[config.mk]
export PLATFORM = ihp-sg13g2
export DESIGN_NAME = simd_mem_arbiter_flat
export DESIGN_NICKNAME = d
export VERILOG_FILES = /design/src/rtl/simd_mem_arbiter_pkg.sv /design/src/rtl/simd_mem_arbiter_if.sv /design/src/rtl/simd_mem_arbiter_rr_pick.sv /design/src/rtl/simd_mem_arbiter.sv /design/src/flat_wrapper.sv
export SDC_FILE = /design/constraint.sdc
export NUM_CORES = 1
export LEC_CHECK = 0
export ABC_AREA = 1
export BUFFER_PORTS_ARGS = -buffer_cell sg13g2_buf_2
export CAP_MARGIN = 10
export CORE_MARGIN = 25
export CORE_UTILIZATION = 53
export DETAILED_ROUTE_END_ITERATION = 8
export PLACE_DENSITY = 0.94
export SETUP_SLACK_MARGIN = 0.2
export SYNTH_ARGS = -nofsm -noshare
export SYNTH_HDL_FRONTEND = slang
export SYNTH_SLANG_ARGS = --single-unit
[constraint.sdc]
create_clock -name CLK -period 2.51 [get_ports CLK]
set_input_delay 0.502 -clock CLK [delete_from_list [all_inputs] [get_ports CLK]]
set_output_delay 0.502 -clock CLK [all_outputs]
set_load 0.05 [all_outputs]
[src/rtl/simd_mem_arbiter_pkg.sv]
// Shared widths, requester indices and FSM state type for the SIMD data-memory arbiter.
// SIMD_MEM_ARB_HOST_EN adds the host/debug requester (index 2) to the round-robin.
package simd_mem_pkg;

  localparam int ADDR_W = 4;
  localparam int DATA_W = 8;
  localparam int LEN_W  = 4;

  localparam int REQ_LOAD  = 0;
  localparam int REQ_STORE = 1;
  localparam int REQ_HOST  = 2;

`ifdef SIMD_MEM_ARB_HOST_EN
  localparam int NREQ = 3;
`else
  localparam int NREQ = 2;
`endif

  localparam int PTR_W = (NREQ > 2) ? 2 : 1;

  typedef enum logic [1:0] {
    S_IDLE,
    S_BURST,
    S_FINISH
  } state_e;

  // Round-robin pointer after granting idx: one past the winner, wrapping at NREQ.
  function automatic logic [PTR_W-1:0] ptr_after(input logic [PTR_W-1:0] idx);
    return (int'(idx) >= NREQ - 1) ? '0 : idx + 1'b1;
  endfunction

endpackage

[src/rtl/simd_mem_arbiter_if.sv]
// Requester and memory-macro bus of the SIMD data-memory arbiter.
// master = requesters plus memory macro; slave = the arbiter itself.
interface simd_mem_arbiter_if;
  import simd_mem_pkg::*;

  logic [NREQ-1:0]        req;
  logic [NREQ-1:0]        we;
  logic [NREQ*ADDR_W-1:0] addr;
  logic [NREQ*LEN_W-1:0]  len;
  logic [NREQ*DATA_W-1:0] wdata;
  logic [NREQ-1:0]        gnt;
  logic [NREQ-1:0]        beat;
  logic [NREQ-1:0]        rvalid;
  logic [DATA_W-1:0]      rdata;
  logic [NREQ-1:0]        done;

  logic                   mem_en;
  logic                   mem_we;
  logic [ADDR_W-1:0]      mem_addr;
  logic [DATA_W-1:0]      mem_wdata;
  logic [DATA_W-1:0]      mem_rdata;

  modport master (
    output req, we, addr, len, wdata, mem_rdata,
    input  gnt, beat, rvalid, rdata, done, mem_en, mem_we, mem_addr, mem_wdata
  );

  modport slave (
    input  req, we, addr, len, wdata, mem_rdata,
    output gnt, beat, rvalid, rdata, done, mem_en, mem_we, mem_addr, mem_wdata
  );

endinterface

[src/rtl/simd_mem_arbiter_rr_pick.sv]
// Combinational round-robin picker: first requester at or above ptr, else lowest overall.
module simd_rr_pick #(
  parameter int NREQ  = 2,
  parameter int PTR_W = 1
) (
  input  logic [NREQ-1:0]  req,
  input  logic [PTR_W-1:0] ptr,
  output logic [NREQ-1:0]  gnt,
  output logic             valid
);

  // Two passes: indices >= ptr first, then wrap to the lowest remaining index.
  always_comb begin
    // NOTE: every combinational output gets a default first so no path can infer a latch.
    gnt   = '0;
    valid = 1'b0;
    for (int i = 0; i < NREQ; i++) begin
      if (!valid && req[i] && (i >= int'(ptr))) begin
        gnt[i] = 1'b1;
        valid  = 1'b1;
      end
    end
    for (int i = 0; i < NREQ; i++) begin
      if (!valid && req[i]) begin
        gnt[i] = 1'b1;
        valid  = 1'b1;
      end
    end
  end

endmodule

[src/rtl/simd_mem_arbiter.sv]
// Round-robin burst arbiter/sequencer for the shared single-port SIMD data memory.
// SIMD_MEM_ARB_HOST_EN (see package) enables the host port as a third requester.
module simd_mem_arbiter
  import simd_mem_pkg::*;
(
  input logic               CLK,
  input logic               RSTN,
  simd_mem_arbiter_if.slave bus
);

  state_e            state;
  logic [PTR_W-1:0]  ptr;
  logic [PTR_W-1:0]  pick_idx;
  logic [NREQ-1:0]   pick_oh;
  logic [NREQ-1:0]   win_oh;
  logic              pick_valid;
  logic              pick_we;
  logic              cur_we;
  logic              fin_ext;
  logic              rd_pipe;
  logic [ADDR_W-1:0] pick_addr;
  logic [ADDR_W-1:0] base;
  logic [LEN_W-1:0]  pick_len;
  logic [LEN_W-1:0]  len_q;
  logic [LEN_W-1:0]  cnt;
  logic [LEN_W-1:0]  cnt_nxt;
  logic [DATA_W-1:0] pick_wdata;
  logic [DATA_W-1:0] win_wdata;

  simd_rr_pick #(
    .NREQ  (NREQ),
    .PTR_W (PTR_W)
  ) u_pick (
    .req   (bus.req),
    .ptr   (ptr),
    .gnt   (pick_oh),
    .valid (pick_valid)
  );

  assign cnt_nxt = cnt + 1'b1;

  // One-hot muxes: candidate winner's request fields, and the live winner's write data.
  always_comb begin
    pick_idx   = '0;
    pick_we    = 1'b0;
    pick_addr  = '0;
    pick_len   = '0;
    pick_wdata = '0;
    win_wdata  = '0;
    for (int i = 0; i < NREQ; i++) begin
      if (pick_oh[i]) begin
        pick_idx   = PTR_W'(i);
        pick_we    = bus.we[i];
        pick_addr  = bus.addr[i*ADDR_W +: ADDR_W];
        pick_len   = bus.len[i*LEN_W +: LEN_W];
        pick_wdata = bus.wdata[i*DATA_W +: DATA_W];
      end
      if (win_oh[i]) begin
        win_wdata = bus.wdata[i*DATA_W +: DATA_W];
      end
    end
  end

  // NOTE: sequential state uses <= so every register samples pre-edge values.
  always_ff @(posedge CLK) begin
    if (!RSTN) begin
      state         <= S_IDLE;
      ptr           <= '0;
      cnt           <= '0;
      len_q         <= '0;
      base          <= '0;
      cur_we        <= 1'b0;
      win_oh        <= '0;
      fin_ext       <= 1'b0;
      rd_pipe       <= 1'b0;
      bus.gnt       <= '0;
      bus.beat      <= '0;
      bus.rvalid    <= '0;
      bus.rdata     <= '0;
      bus.done      <= '0;
      bus.mem_en    <= 1'b0;
      bus.mem_we    <= 1'b0;
      bus.mem_addr  <= '0;
      bus.mem_wdata <= '0;
    end else begin
      // Read return path: macro answers one cycle after MEM_EN, then one register stage.
      bus.done   <= '0;
      rd_pipe    <= bus.mem_en & ~bus.mem_we;
      bus.rvalid <= rd_pipe ? win_oh : '0;
      bus.rdata  <= bus.mem_rdata;

      unique case (state)
        S_IDLE: begin
          if (pick_valid) begin
            state         <= S_BURST;
            ptr           <= ptr_after(pick_idx);
            cnt           <= '0;
            len_q         <= pick_len;
            base          <= pick_addr;
            cur_we        <= pick_we;
            win_oh        <= pick_oh;
            bus.gnt       <= pick_oh;
            bus.beat      <= pick_oh;
            bus.mem_en    <= 1'b1;
            bus.mem_we    <= pick_we;
            bus.mem_addr  <= pick_addr;
            bus.mem_wdata <= pick_wdata;
          end else begin
            bus.beat   <= '0;
            bus.mem_en <= 1'b0;
            bus.mem_we <= 1'b0;
          end
        end

        S_BURST: begin
          if (cnt == len_q) begin
            state      <= S_FINISH;
            bus.gnt    <= '0;
            bus.beat   <= '0;
            bus.mem_en <= 1'b0;
            bus.mem_we <= 1'b0;
            // Reads hold FINISH one more cycle so DONE lands on the last RVALID.
            fin_ext    <= ~cur_we;
            if (cur_we) bus.done <= win_oh;
          end else begin
            cnt           <= cnt_nxt;
            bus.mem_addr  <= base + ADDR_W'(cnt_nxt);
            bus.mem_wdata <= win_wdata;
          end
        end

        S_FINISH: begin
          if (fin_ext) begin
            fin_ext  <= 1'b0;
            bus.done <= win_oh;
          end else begin
            state <= S_IDLE;
          end
        end

        default: state <= S_IDLE;
      endcase
    end
  end

endmodule

[src/flat_wrapper.sv]
// flat-port wrapper written by rule: the top's interface ports become plain ports
module simd_mem_arbiter_flat import simd_mem_pkg::*;
  (CLK, RSTN, bus_req, bus_we, bus_addr, bus_len, bus_wdata, bus_mem_rdata, bus_gnt, bus_beat, bus_rvalid, bus_rdata, bus_done, bus_mem_en, bus_mem_we, bus_mem_addr, bus_mem_wdata);
  simd_mem_arbiter_if bus_i ();
  input logic CLK;
  input logic RSTN;
  input wire logic [$bits(bus_i.req)-1:0] bus_req;
  input wire logic [$bits(bus_i.we)-1:0] bus_we;
  input wire logic [$bits(bus_i.addr)-1:0] bus_addr;
  input wire logic [$bits(bus_i.len)-1:0] bus_len;
  input wire logic [$bits(bus_i.wdata)-1:0] bus_wdata;
  input wire logic [$bits(bus_i.mem_rdata)-1:0] bus_mem_rdata;
  output wire logic [$bits(bus_i.gnt)-1:0] bus_gnt;
  output wire logic [$bits(bus_i.beat)-1:0] bus_beat;
  output wire logic [$bits(bus_i.rvalid)-1:0] bus_rvalid;
  output wire logic [$bits(bus_i.rdata)-1:0] bus_rdata;
  output wire logic [$bits(bus_i.done)-1:0] bus_done;
  output wire logic [$bits(bus_i.mem_en)-1:0] bus_mem_en;
  output wire logic [$bits(bus_i.mem_we)-1:0] bus_mem_we;
  output wire logic [$bits(bus_i.mem_addr)-1:0] bus_mem_addr;
  output wire logic [$bits(bus_i.mem_wdata)-1:0] bus_mem_wdata;
  assign bus_i.req = bus_req;
  assign bus_i.we = bus_we;
  assign bus_i.addr = bus_addr;
  assign bus_i.len = bus_len;
  assign bus_i.wdata = bus_wdata;
  assign bus_i.mem_rdata = bus_mem_rdata;
  assign bus_gnt = bus_i.gnt;
  assign bus_beat = bus_i.beat;
  assign bus_rvalid = bus_i.rvalid;
  assign bus_rdata = bus_i.rdata;
  assign bus_done = bus_i.done;
  assign bus_mem_en = bus_i.mem_en;
  assign bus_mem_we = bus_i.mem_we;
  assign bus_mem_addr = bus_i.mem_addr;
  assign bus_mem_wdata = bus_i.mem_wdata;
  simd_mem_arbiter u_core (.CLK(CLK), .RSTN(RSTN), .bus(bus_i));
endmodule
==> results of run 1 <==
cell type report:
cell class              count  area [µm²]
tie cells                  50         363
clock inverters             6        32.7
repair buffers             88         775
inverters                  31         176
multi-input cells         176        1570
flip-flops and latches     50        2450
clock buffers               9         131
fillers                   397        2270
cell usage in the layout, fill, tap and decap left out, types with 2 or more instances in the layout:
| cell type | count |
|---|---|
| buf_2 | 75 |
| dfrbpq_1 | 50 |
| tiehi | 50 |
| nand2_1 | 42 |
| a21oi_1 | 39 |
| inv_1 | 35 |
| o21ai_1 | 24 |
| nor2_1 | 20 |
| a22oi_1 | 16 |
| buf_1 | 13 |
| nor3_1 | 11 |
| buf_4 | 9 |
| nand3_1 | 5 |
| xnor2_1 | 4 |
| nor2b_1 | 4 |
| nand2b_1 | 3 |
| nand3b_1 | 3 |
| xor2_1 | 2 |
metal layers:
metal / GRT usage, % / wire, µm / up-vias
Metal2: 19.3 / 5440 / 962
Metal1: - / - / 1164
Metal4: 0.0709 / 437 / 2
Metal3: 9.14 / 3610 / 90
Metal5: 0 / 3 / -
registers in the layout, summed over array words and instances, names as in the netlist, 4 cells and up:
register,count
u_core.bus.rdata,8
u_core.cnt,4
u_core.base,4
u_core.bus.mem_addr,4
u_core.len_q,4
u_core.bus.mem_wdata,8
cell families after synthesis:
kind of cell              Yosys count  share of synthesized area, %
DFF                                50                          56.9
xor gates and xnor gates            6                          2.02
buffers and inverters              42                          6.57
AOI/OAI and AO/OA                  81                          17.9
other                               1                         0.169
and+or+nand+nor                    89                          16.4
power groups by stage:
stage / combinational, mW / clock (mW) / sequential (mW)
2_1_floorplan: 0.334 / 0 / 1.48
3_3_place_gp: 0.611 / 0 / 1.35
3_5_place_dp: 0.638 / 0 / 1.35
4_1_cts: 0.642 / 0.323 / 1.34
5_1_grt: 0.710 / 0.359 / 1.35
6_report: 0.643 / 0.314 / 1.34
worst max path at each step:
stage | to | cells past startpoint | start
2_1_floorplan | u_core.bus.mem_wdata[0]$_SDFFE_PN0P_ | 7 | bus_req[1]
5_1_grt | u_core.bus.mem_wdata[0]$_SDFFE_PN0P_ | 9 | u_core.cnt[0]$_SDFFE_PN0P_
3_5_place_dp | u_core.bus.mem_wdata[0]$_SDFFE_PN0P_ | 9 | bus_req[1]
4_1_cts | u_core.bus.mem_wdata[0]$_SDFFE_PN0P_ | 9 | bus_req[1]
3_3_place_gp | u_core.bus.mem_wdata[1]$_SDFFE_PN0P_ | 9 | bus_req[1]
6_report | u_core.bus.mem_wdata[0]$_SDFFE_PN0P_ | 9 | bus_req[1]
==> results.md, run 1 <==
- Outcome: completed
- Num CTS Buffers: 9
- HP Class: flop to flop
- Max-fanout violation count: 0
- Mapped Avg Cell Area: 16.0 µm²
- First-pass GRT wire length: 14.5 mm
- Rows: 23
- Drt total wl: 9.49 mm
- Starting density of the core: 55.5%
- Hold Path Origin: u_core.bus.mem_we$_SDFFE_PN0P_
- DRC: 0
- Antenna violations before repair: 0
- Leakage: 165 nW
- Critical path, cell by cell: buf_2, o21ai_1, inv_2, a21oi_2, inv_4, buf_1, buf_1, o21ai_1, a21oi_1
- Hold buffers post-CTS: 0
- Grt total ovfl: 0
- Fin nets: 452
- Net Sw Power: 684 µW
- ANT cells: 0
- Pre-antenna DRT Iters: 4
- Hold Path End: u_core.rd_pipe$_SDFF_PN0_
- Buf/Inv on CP: 5
- Cells after synthesis: 269
- Core area: 7760 µm²
- Post-Route Setup TNS: 0 ns
- Register area share after synthesis: 56.9%
- Number of global-route vias before repair: 2,135
- Final max-slew violation count: 0
- Commonest cells post-synth: 50 x dfrbpq_1, 42 x nand2_1, 39 x a21oi_1, 29 x inv_1, 24 x o21ai_1
- Cells on worst reg2reg path: 9
- Post-cts sizing count: 0
- Req. time, crit path: 2.62 ns
- Placed Instances: 395
- Fin crit share: 62.0%
- Yosys warning count: 1
- Post-DP Area: 5330 µm²
- Gpl congestion: 0.518
- Chip Height: 140 µm
- RSZ-0062 raised after global routing: no
- Largest fanout on the critical path: 8
- Final setup viols: 0
- TritonCTS clock tree: built
- Worst hold margin: 0.264 ns
- Total GRT Usage: 6.82%
- Clock share of power: 13.7%
- Endpoints failing hold: 0
- Iteration-0 DRC Markers: 178
- Cell taking the most area after synthesis: dfrbpq_1
- Count leader, synth: dfrbpq_1
- CTS Buffer Depth: 2
- Setup bufs post-CTS: 0
- P per Cell Area: 418 nW/µm²
- Synthesized flop and latch total: 50
- Sequential Power Share: 58.4%
- Worst-Margin Slew: 0.425 ns
- Worst VDD drop: 0.00409 V
- Post-synthesis cell type count: 24
- Final core utilization: 70.8%
- Setup ws final: 0.953 ns
- Total chip power: 2.30 mW
- Crit path time final: 1.56 ns
- Fraction of layout cells with a size suffix above 1: 21.5%
- Vias per cell: 5.41
- Switching Fraction: 29.8%
- Clock skew: 0.00753 ns
- Slew headroom: 83.0%
- Area fraction of the dominant cell type after synthesis: 56.9%
- R2R setup slack: 1.00 ns
- Worst path arrival time: 1.66 ns
- CP Capture Type: flop
- CTS sink cnt: 50
- Tapcells: 0
- I/O pin cnt: 76
- Pin count of the biggest net entering global routing: 9
- Peak Freq: 642 MHz
- Die Wd: 140 µm
- Max-cap violation count: 0
- Crit-path max cell delay: 0.24 ns
- IO buf count: 75
- Main area contributors after synthesis: dfrbpq_1 57%, a21oi_1 8.2%, nand2_1 7.1%, o21ai_1 5.1%, a22oi_1 4.0%
- Layout area overhead: 27.5%
- WS Path Type: input pin to flop
- H-Tree Depth: 3
- Routed WL per cell: 23.2 µm
- Root buf cell: buf_4
- HPWL after DPL: 7.73 mm
- Die area: 19,600 µm²
- Combinational power share: 28.0%
- Ys flop type: dfrbpq_1
- Largest delay contributor family on the critical path: compound AO/OA/AOI/OAI gates
- Skew-Pair Late Insertion Delay: 0.24 ns
- Layout Cell Area excl Fill: 5490 µm²
- Slowest cell on crit path: o21ai_1
- Post-Layout Cell Count: 410
- WHS Path Cells: 1
- R2r startpoint: u_core.cnt[0]$_SDFFE_PN0P_
- Final ANT Viol Nets: 0
- Mapped Area: 4310 µm²
- Int Power: 1.61 mW
- Clock-pin slew on the worst setup and hold paths: 0.05 ns
- RR Endpoint: u_core.bus.mem_wdata[0]$_SDFFE_PN0P_
- Startpoint Class: input pin
- Via count: 2,218
- Place WS: 0.734 ns
No activity file was read; power rests on OpenSTA's default activity.
==> inputs of run 2 (changes only) <==
Settings changed: ABC_AREA 1 to 0, CORE_UTILIZATION 53 to 48, PLACE_DENSITY 0.94 to 0.89.
Clock period 2.51 ns to 1.4 ns, I/O delays scaled along.
==> results.md, run 2 <==
- HP Class: input pin to flop
- H-Tree Depth: 3
- Largest fanout on the critical path: 8
- Int Power: 2.68 mW
- Synthesized flop and latch total: 50
- Slew headroom: 88.5%
- Grt total ovfl: 0
- Clock share of power: 15.5%
- Most frequent cells in the layout: 81 x buf_2, 50 x tiehi, 45 x dfrbpq_1
- Pin count of the biggest net entering global routing: 9
- CTS Buffer Depth: 2
- I/O pin cnt: 76
- Final max-slew violation count: 0
- Critical path, cell by cell: nand2b_1, and2_1, mux2_1, a221oi_1, nor3_2
- Core area: 9120 µm²
- Worst VDD drop: 0.00980 V
- Post-Route Setup TNS: 0 ns
- Antenna violations before repair: 0
- Reg area: 2460 µm²
- Gpl congestion: 0.558
- Switching Fraction: 25.1%
- Buf/Inv on CP: 0
- # fillers: 486
- Final setup viols: 0
- Ys flop type: dfrbpq_1
- Leakage: 238 nW
- Clock skew: 0.00802 ns
- Area fraction of the dominant cell type after synthesis: 54.1%
- Main area contributors after synthesis: dfrbpq_1 54%, a21oi_1 5.0%, nor2_1 4.7%, a221oi_1 3.8%, and2_1 3.6%
- Fin nets: 453
- Fraction of layout cells with a size suffix above 1: 24.6%
- Worst path arrival time: 1.23 ns
- Register area share after synthesis: 54.1%
- Cell taking the most area after synthesis: dfrbpq_1
- CTS sink cnt: 50
- Chip Height: 147 µm
- Routed WL per cell: 23.7 µm
- Worst hold margin: 0.200 ns
- Fin crit share: 80.1%
- Max-cap violation count: 0
- Vias per cell: 5.36
- Startpoint Class: flop
- Drt total wl: 9.75 mm
- Num CTS Buffers: 9
- Largest delay contributor family on the critical path: simple AND/OR/NAND/NOR gates
- Number of global-route vias before repair: 2,285
- Crit-path max cell delay: 0.23 ns
- Outcome: completed
- Cells after synthesis: 260
- Iteration-0 DRC Markers: 102
- Req. time, crit path: 1.51 ns
- Setup ws final: 0.279 ns
- Mapped Area: 4530 µm²
- Skew-Pair Late Insertion Delay: 0.23 ns
- Commonest cells post-synth: 50 x dfrbpq_1, 29 x nor2_1, 25 x a21oi_1, 20 x nand2_1, 18 x and2_1
- Total chip power: 3.57 mW
- Sequential Power Share: 61.8%
- Placed Instances: 393
- Combinational power share: 22.6%
- Via count: 2,202
- HPWL after DPL: 8.07 mm
- Post-synthesis cell type count: 30
- CP Capture Type: flop
- Metal4 routed WL: 219 µm
- Layout area overhead: 27.4%
- Die area: 21,600 µm²
- Place WS: 0.0994 ns
- Post-Layout Cell Count: 411
- Crit path time final: 1.12 ns
- Multi-input logic area: 1870 µm²
- Commonest non-fill, non-tap cell in the layout: buf_2
- Endpoints failing hold: 0
- Clock-pin slew on the worst setup and hold paths: 0.05 ns
- Rows: 25
- RSZ-0062 raised after global routing: yes
- Total GRT Usage: 6.08%
- Peak Freq: 892 MHz
- Top Registers: u_core.bus.mem_wdata x8, u_core.bus.rdata x8
- DRC: 0
- Max-fanout violation count: 0
- Tapcells: 0
- Yosys warning count: 1
- IO buf count: 75
- Mapped Avg Cell Area: 17.4 µm²
- Final ANT Viol Nets: 0
- Metal2 WL: 5.02 mm
- Count leader, synth: dfrbpq_1
- Starting density of the core: 49.6%
- First-pass GRT wire length: 14.6 mm
- Slowest cell on crit path: mux2_1
- WS Path Type: flop to flop
- ANT cells: 0
- Pre-antenna DRT Iters: 4
- Net Sw Power: 897 µW
- Root buf cell: buf_4
- Worst-Margin Slew: 0.288 ns
- P per Cell Area: 620 nW/µm²
- Hold buffers post-CTS: 0
- Wire length on Metal3: 4.51 mm
- Die Wd: 147 µm
- TritonCTS clock tree: built
## run 2: worst paths after layout
kind / start / endpoint / slack, ns / cells after the start
setup / recovery: u_core.ptr$_SDFFE_PN0P_ / u_core.bus.mem_wdata[4]$_SDFFE_PN0P_ / 0.28 / 5
hold / removal: bus_mem_rdata[6] / u_core.bus.rdata[6]$_SDFF_PN0_ / 0.20 / 2
setup reg to reg: u_core.ptr$_SDFFE_PN0P_ / u_core.bus.mem_wdata[4]$_SDFFE_PN0P_ / 0.28 / 5
hold reg to reg: u_core.rd_pipe$_SDFF_PN0_ / u_core.bus.rvalid[1]$_SDFF_PN0_ / 0.29 / 1
## run 2: cells by family (layout without fill, tap and decap cells)
kind of cell              Yosys count  in the layout  synth area share (%)
buffers and inverters              19            121                  4.61
muxes                               2              2                 0.802
xor gates and xnor gates           11             11                  3.53
AOI/OAI and AO/OA                  63             63                  14.6
and+or+nand+nor                   114            114                  22.2
other                               1             50                 0.160
DFF                                50             50                  54.1
## run 2: power groups by stage
stage               Combinational, mW  Sequential, mW  Clock [mW]
floorplan                       0.407            2.37           0
global placement                0.764            2.23           0
detailed placement              0.784            2.23           0
CTS                             0.791            2.20       0.578
global route                    0.885            2.22       0.628
finish                          0.809            2.21       0.555
## run 2: through the flow
step	utilization (%)	area (µm²)
floorplan	-	4880
finish	63.2	5760
global placement	60.9	5550
CTS	62.7	5720
global route	63.2	5760
detailed placement	60.9	5550
## run 2: area by class of cell
class	count	share of cell area, %
sequential	50	42.7
multi-input combinational	190	32.4
timing repair buffer	103	15.5
tie	50	6.30
clock buffer	9	2.27
clock inverter	6	0.567
inverter	3	0.283
## run 2: what timing repair did
| item | CTS | global route |
|---|---|---|
| setup buffers | 0 | 3 |
| endpoints found under the setup margin | 14 | 23 |
| pin swaps | 0 | 5 |
| resized for setup | 3 | 11 |
## run 2: routing by layer
metal | global-route usage (%) | vias to the layer above | share of wire (%)
Metal1 | - | 1195 | -
Metal2 | 15.0 | 961 | 51
Metal3 | 9.92 | 46 | 46
Metal4 | 0 | 0 | 2.2
Metal5 | 0 | - | 0
==> inputs of run 3 (changes only) <==
Clock period 1.4 ns to 0.9 ns, I/O delays scaled along.
==> results.md, run 3 (same netlist as run 2, synthesis figures left out) <==
- Net Sw Power: 1.77 mW
- Routed WL per cell: 27.3 µm
- RSZ-0062 raised after global routing: yes
- Final setup viols: 38
- Total GRT Usage: 7.64%
- Startpoint Class: flop
- I/O pin cnt: 76
- Chip Height: 147 µm
- Worst VDD drop: 0.0107 V
- Buf/Inv on CP: 2
- CTS Buffer Depth: 2
- Multi-input logic area: 2090 µm²
- Req. time, crit path: 1.02 ns
- Worst path arrival time: 1.28 ns
- Clock skew: 0.0111 ns
- Top Registers: u_core.bus.mem_wdata x8, u_core.bus.rdata x8
- Cells on worst reg2reg path: 7
- WS Path Type: flop to flop
- # fillers: 318
- Peak Freq: 860 MHz
- Endpoints failing hold: 0
- Gpl congestion: 0.566
- Leakage: 192 nW
- Clock share of power: 13.6%
- Crit path launch: u_core.len_q[3]$_SDFFE_PN0P_
- Num CTS Buffers: 9
- Core area: 9120 µm²
- Max-fanout violation count: 0
- Hold Path Origin: bus_mem_rdata[2]
- Sequential Power Share: 52.8%
- Stages on worst setup path: 7
- Worst-Margin Slew: 0.218 ns
- Skew-Pair Late Insertion Delay: 0.24 ns
- WHS Path Cells: 2
- R2r startpoint: u_core.len_q[3]$_SDFFE_PN0P_
- Pre-antenna DRT Iters: 4
- Vias per cell: 5.76
- Starting density of the core: 49.6%
- Critical path, cell by cell: xnor2_1, nand4_1, buf_2, buf_2, o21ai_1, o21ai_1, and2_1
- Die Wd: 147 µm
- H-Tree Depth: 3
- Setup ws final: -0.263 ns
- Number of global-route vias before repair: 2,704
- R2R setup slack: -0.26 ns
- Fin nets: 529
- Total chip power: 6.61 mW
- Largest delay contributor family on the critical path: simple AND/OR/NAND/NOR gates
- Drt total wl: 13.3 mm
- HPWL after DPL: 8.77 mm
- Antenna violations before repair: 0
- Final ANT Viol Nets: 0
- Combinational power share: 33.6%
- Crit path time final: 1.16 ns
- Layout area overhead: 60.7%
- Reg area: 2510 µm²
- Layout Cell Area excl Fill: 7270 µm²
- TritonCTS clock tree: built
- Crit-path max cell delay: 0.21 ns
- Most frequent cells in the layout: 67 x buf_2, 66 x buf_1, 50 x tiehi
- CTS sink cnt: 50
- Root buf cell: buf_4
- DRC: 0
- Die area: 21,600 µm²
- IO buf count: 75
- Commonest non-fill, non-tap cell in the layout: buf_2
- Outcome: complete, but fails checks
- Largest fanout on the critical path: 2
- P per Cell Area: 908 nW/µm²
- CP Capture Type: flop
- Pin count of the biggest net entering global routing: 9
- First-pass GRT wire length: 18.4 mm
- Slowest cell on crit path: nand4_1
- Post-Layout Cell Count: 487
- Max-cap violation count: 0
- Hold buffers post-CTS: 0
- Switching Fraction: 26.8%
- Final max-slew violation count: 0
- Rows: 25
- Iteration-0 DRC Markers: 297
- Placed Instances: 435
- Clock-pin slew on the worst setup and hold paths: 0.06 ns
- Post-DP Area: 6010 µm²
- Slew headroom: 91.3%
- Fraction of layout cells with a size suffix above 1: 42.9%
- ANT cells: 0
- HP Class: input pin to flop
- Int Power: 4.83 mW
- Tapcells: 0
- Final core utilization: 79.8%
- Fin crit share: 129%
- Failing checks: setup timing
- Grt total ovfl: 0
- Via count: 2,806
==> run 3: final timing paths <==
check / end
max: u_core.fin_ext$_SDFFE_PN0P_
min: u_core.bus.rdata[2]$_SDFF_PN0_
max reg2reg: u_core.fin_ext$_SDFFE_PN0P_
min reg2reg: u_core.bus.rvalid[0]$_SDFF_PN0_
==> run 3: per-stage QoR <==
stage,setup TNS [ns],hold slack (ns),setup slack [ns]
2_1_floorplan,-3.67,0.267,-0.197
3_3_place_gp,-3.95,0.266,-0.168
4_1_cts,-4.58,0.0874,-0.195
3_5_place_dp,-4.75,0.272,-0.195
6_report,-6.93,0.0894,-0.263
5_1_grt,-8.97,0.0681,-0.342
==> run 3: routing by layer <==
layer	global-route usage (%)	wire, µm	up-vias
Metal1	-	-	1349
Metal2	20.3	7010	1281
Metal3	11.3	5180	170
Metal4	0	1060	6
Metal5	0	17	-
==> run 3: final cells by class <==
| type | count | share of cell area, % |
|---|---|---|
| Sequential cell | 50 | 34.4 |
| Timing Repair Buffer | 179 | 29.4 |
| Multi-Input combinational cell | 190 | 28.7 |
| Clock buffer | 9 | 1.80 |
| Clock inverter | 6 | 0.449 |
| Tie cell | 50 | 4.99 |
| Inverter | 3 | 0.249 |
==> run 3: what timing repair did <==
| item | in CTS | in global routing |
|---|---|---|
| setup buffers | 27 | 10 |
| hold endpoints to repair | 0 | 0 |
| gates resized for setup | 120 | 44 |
| pin swaps | 17 | 27 |
| endpoints found under the setup margin | 69 | 69 |
==> run 3: power groups by stage <==
stage                     combinational, mW  clock (mW)  sequential [mW]
after global placement                 1.42           0             3.45
after detailed placement               1.46           0             3.46
final                                  2.22       0.899             3.49
after CTS                              1.91       0.896             3.48
after global routing                   2.35       0.999             3.50
after floorplan                       0.720           0             3.69
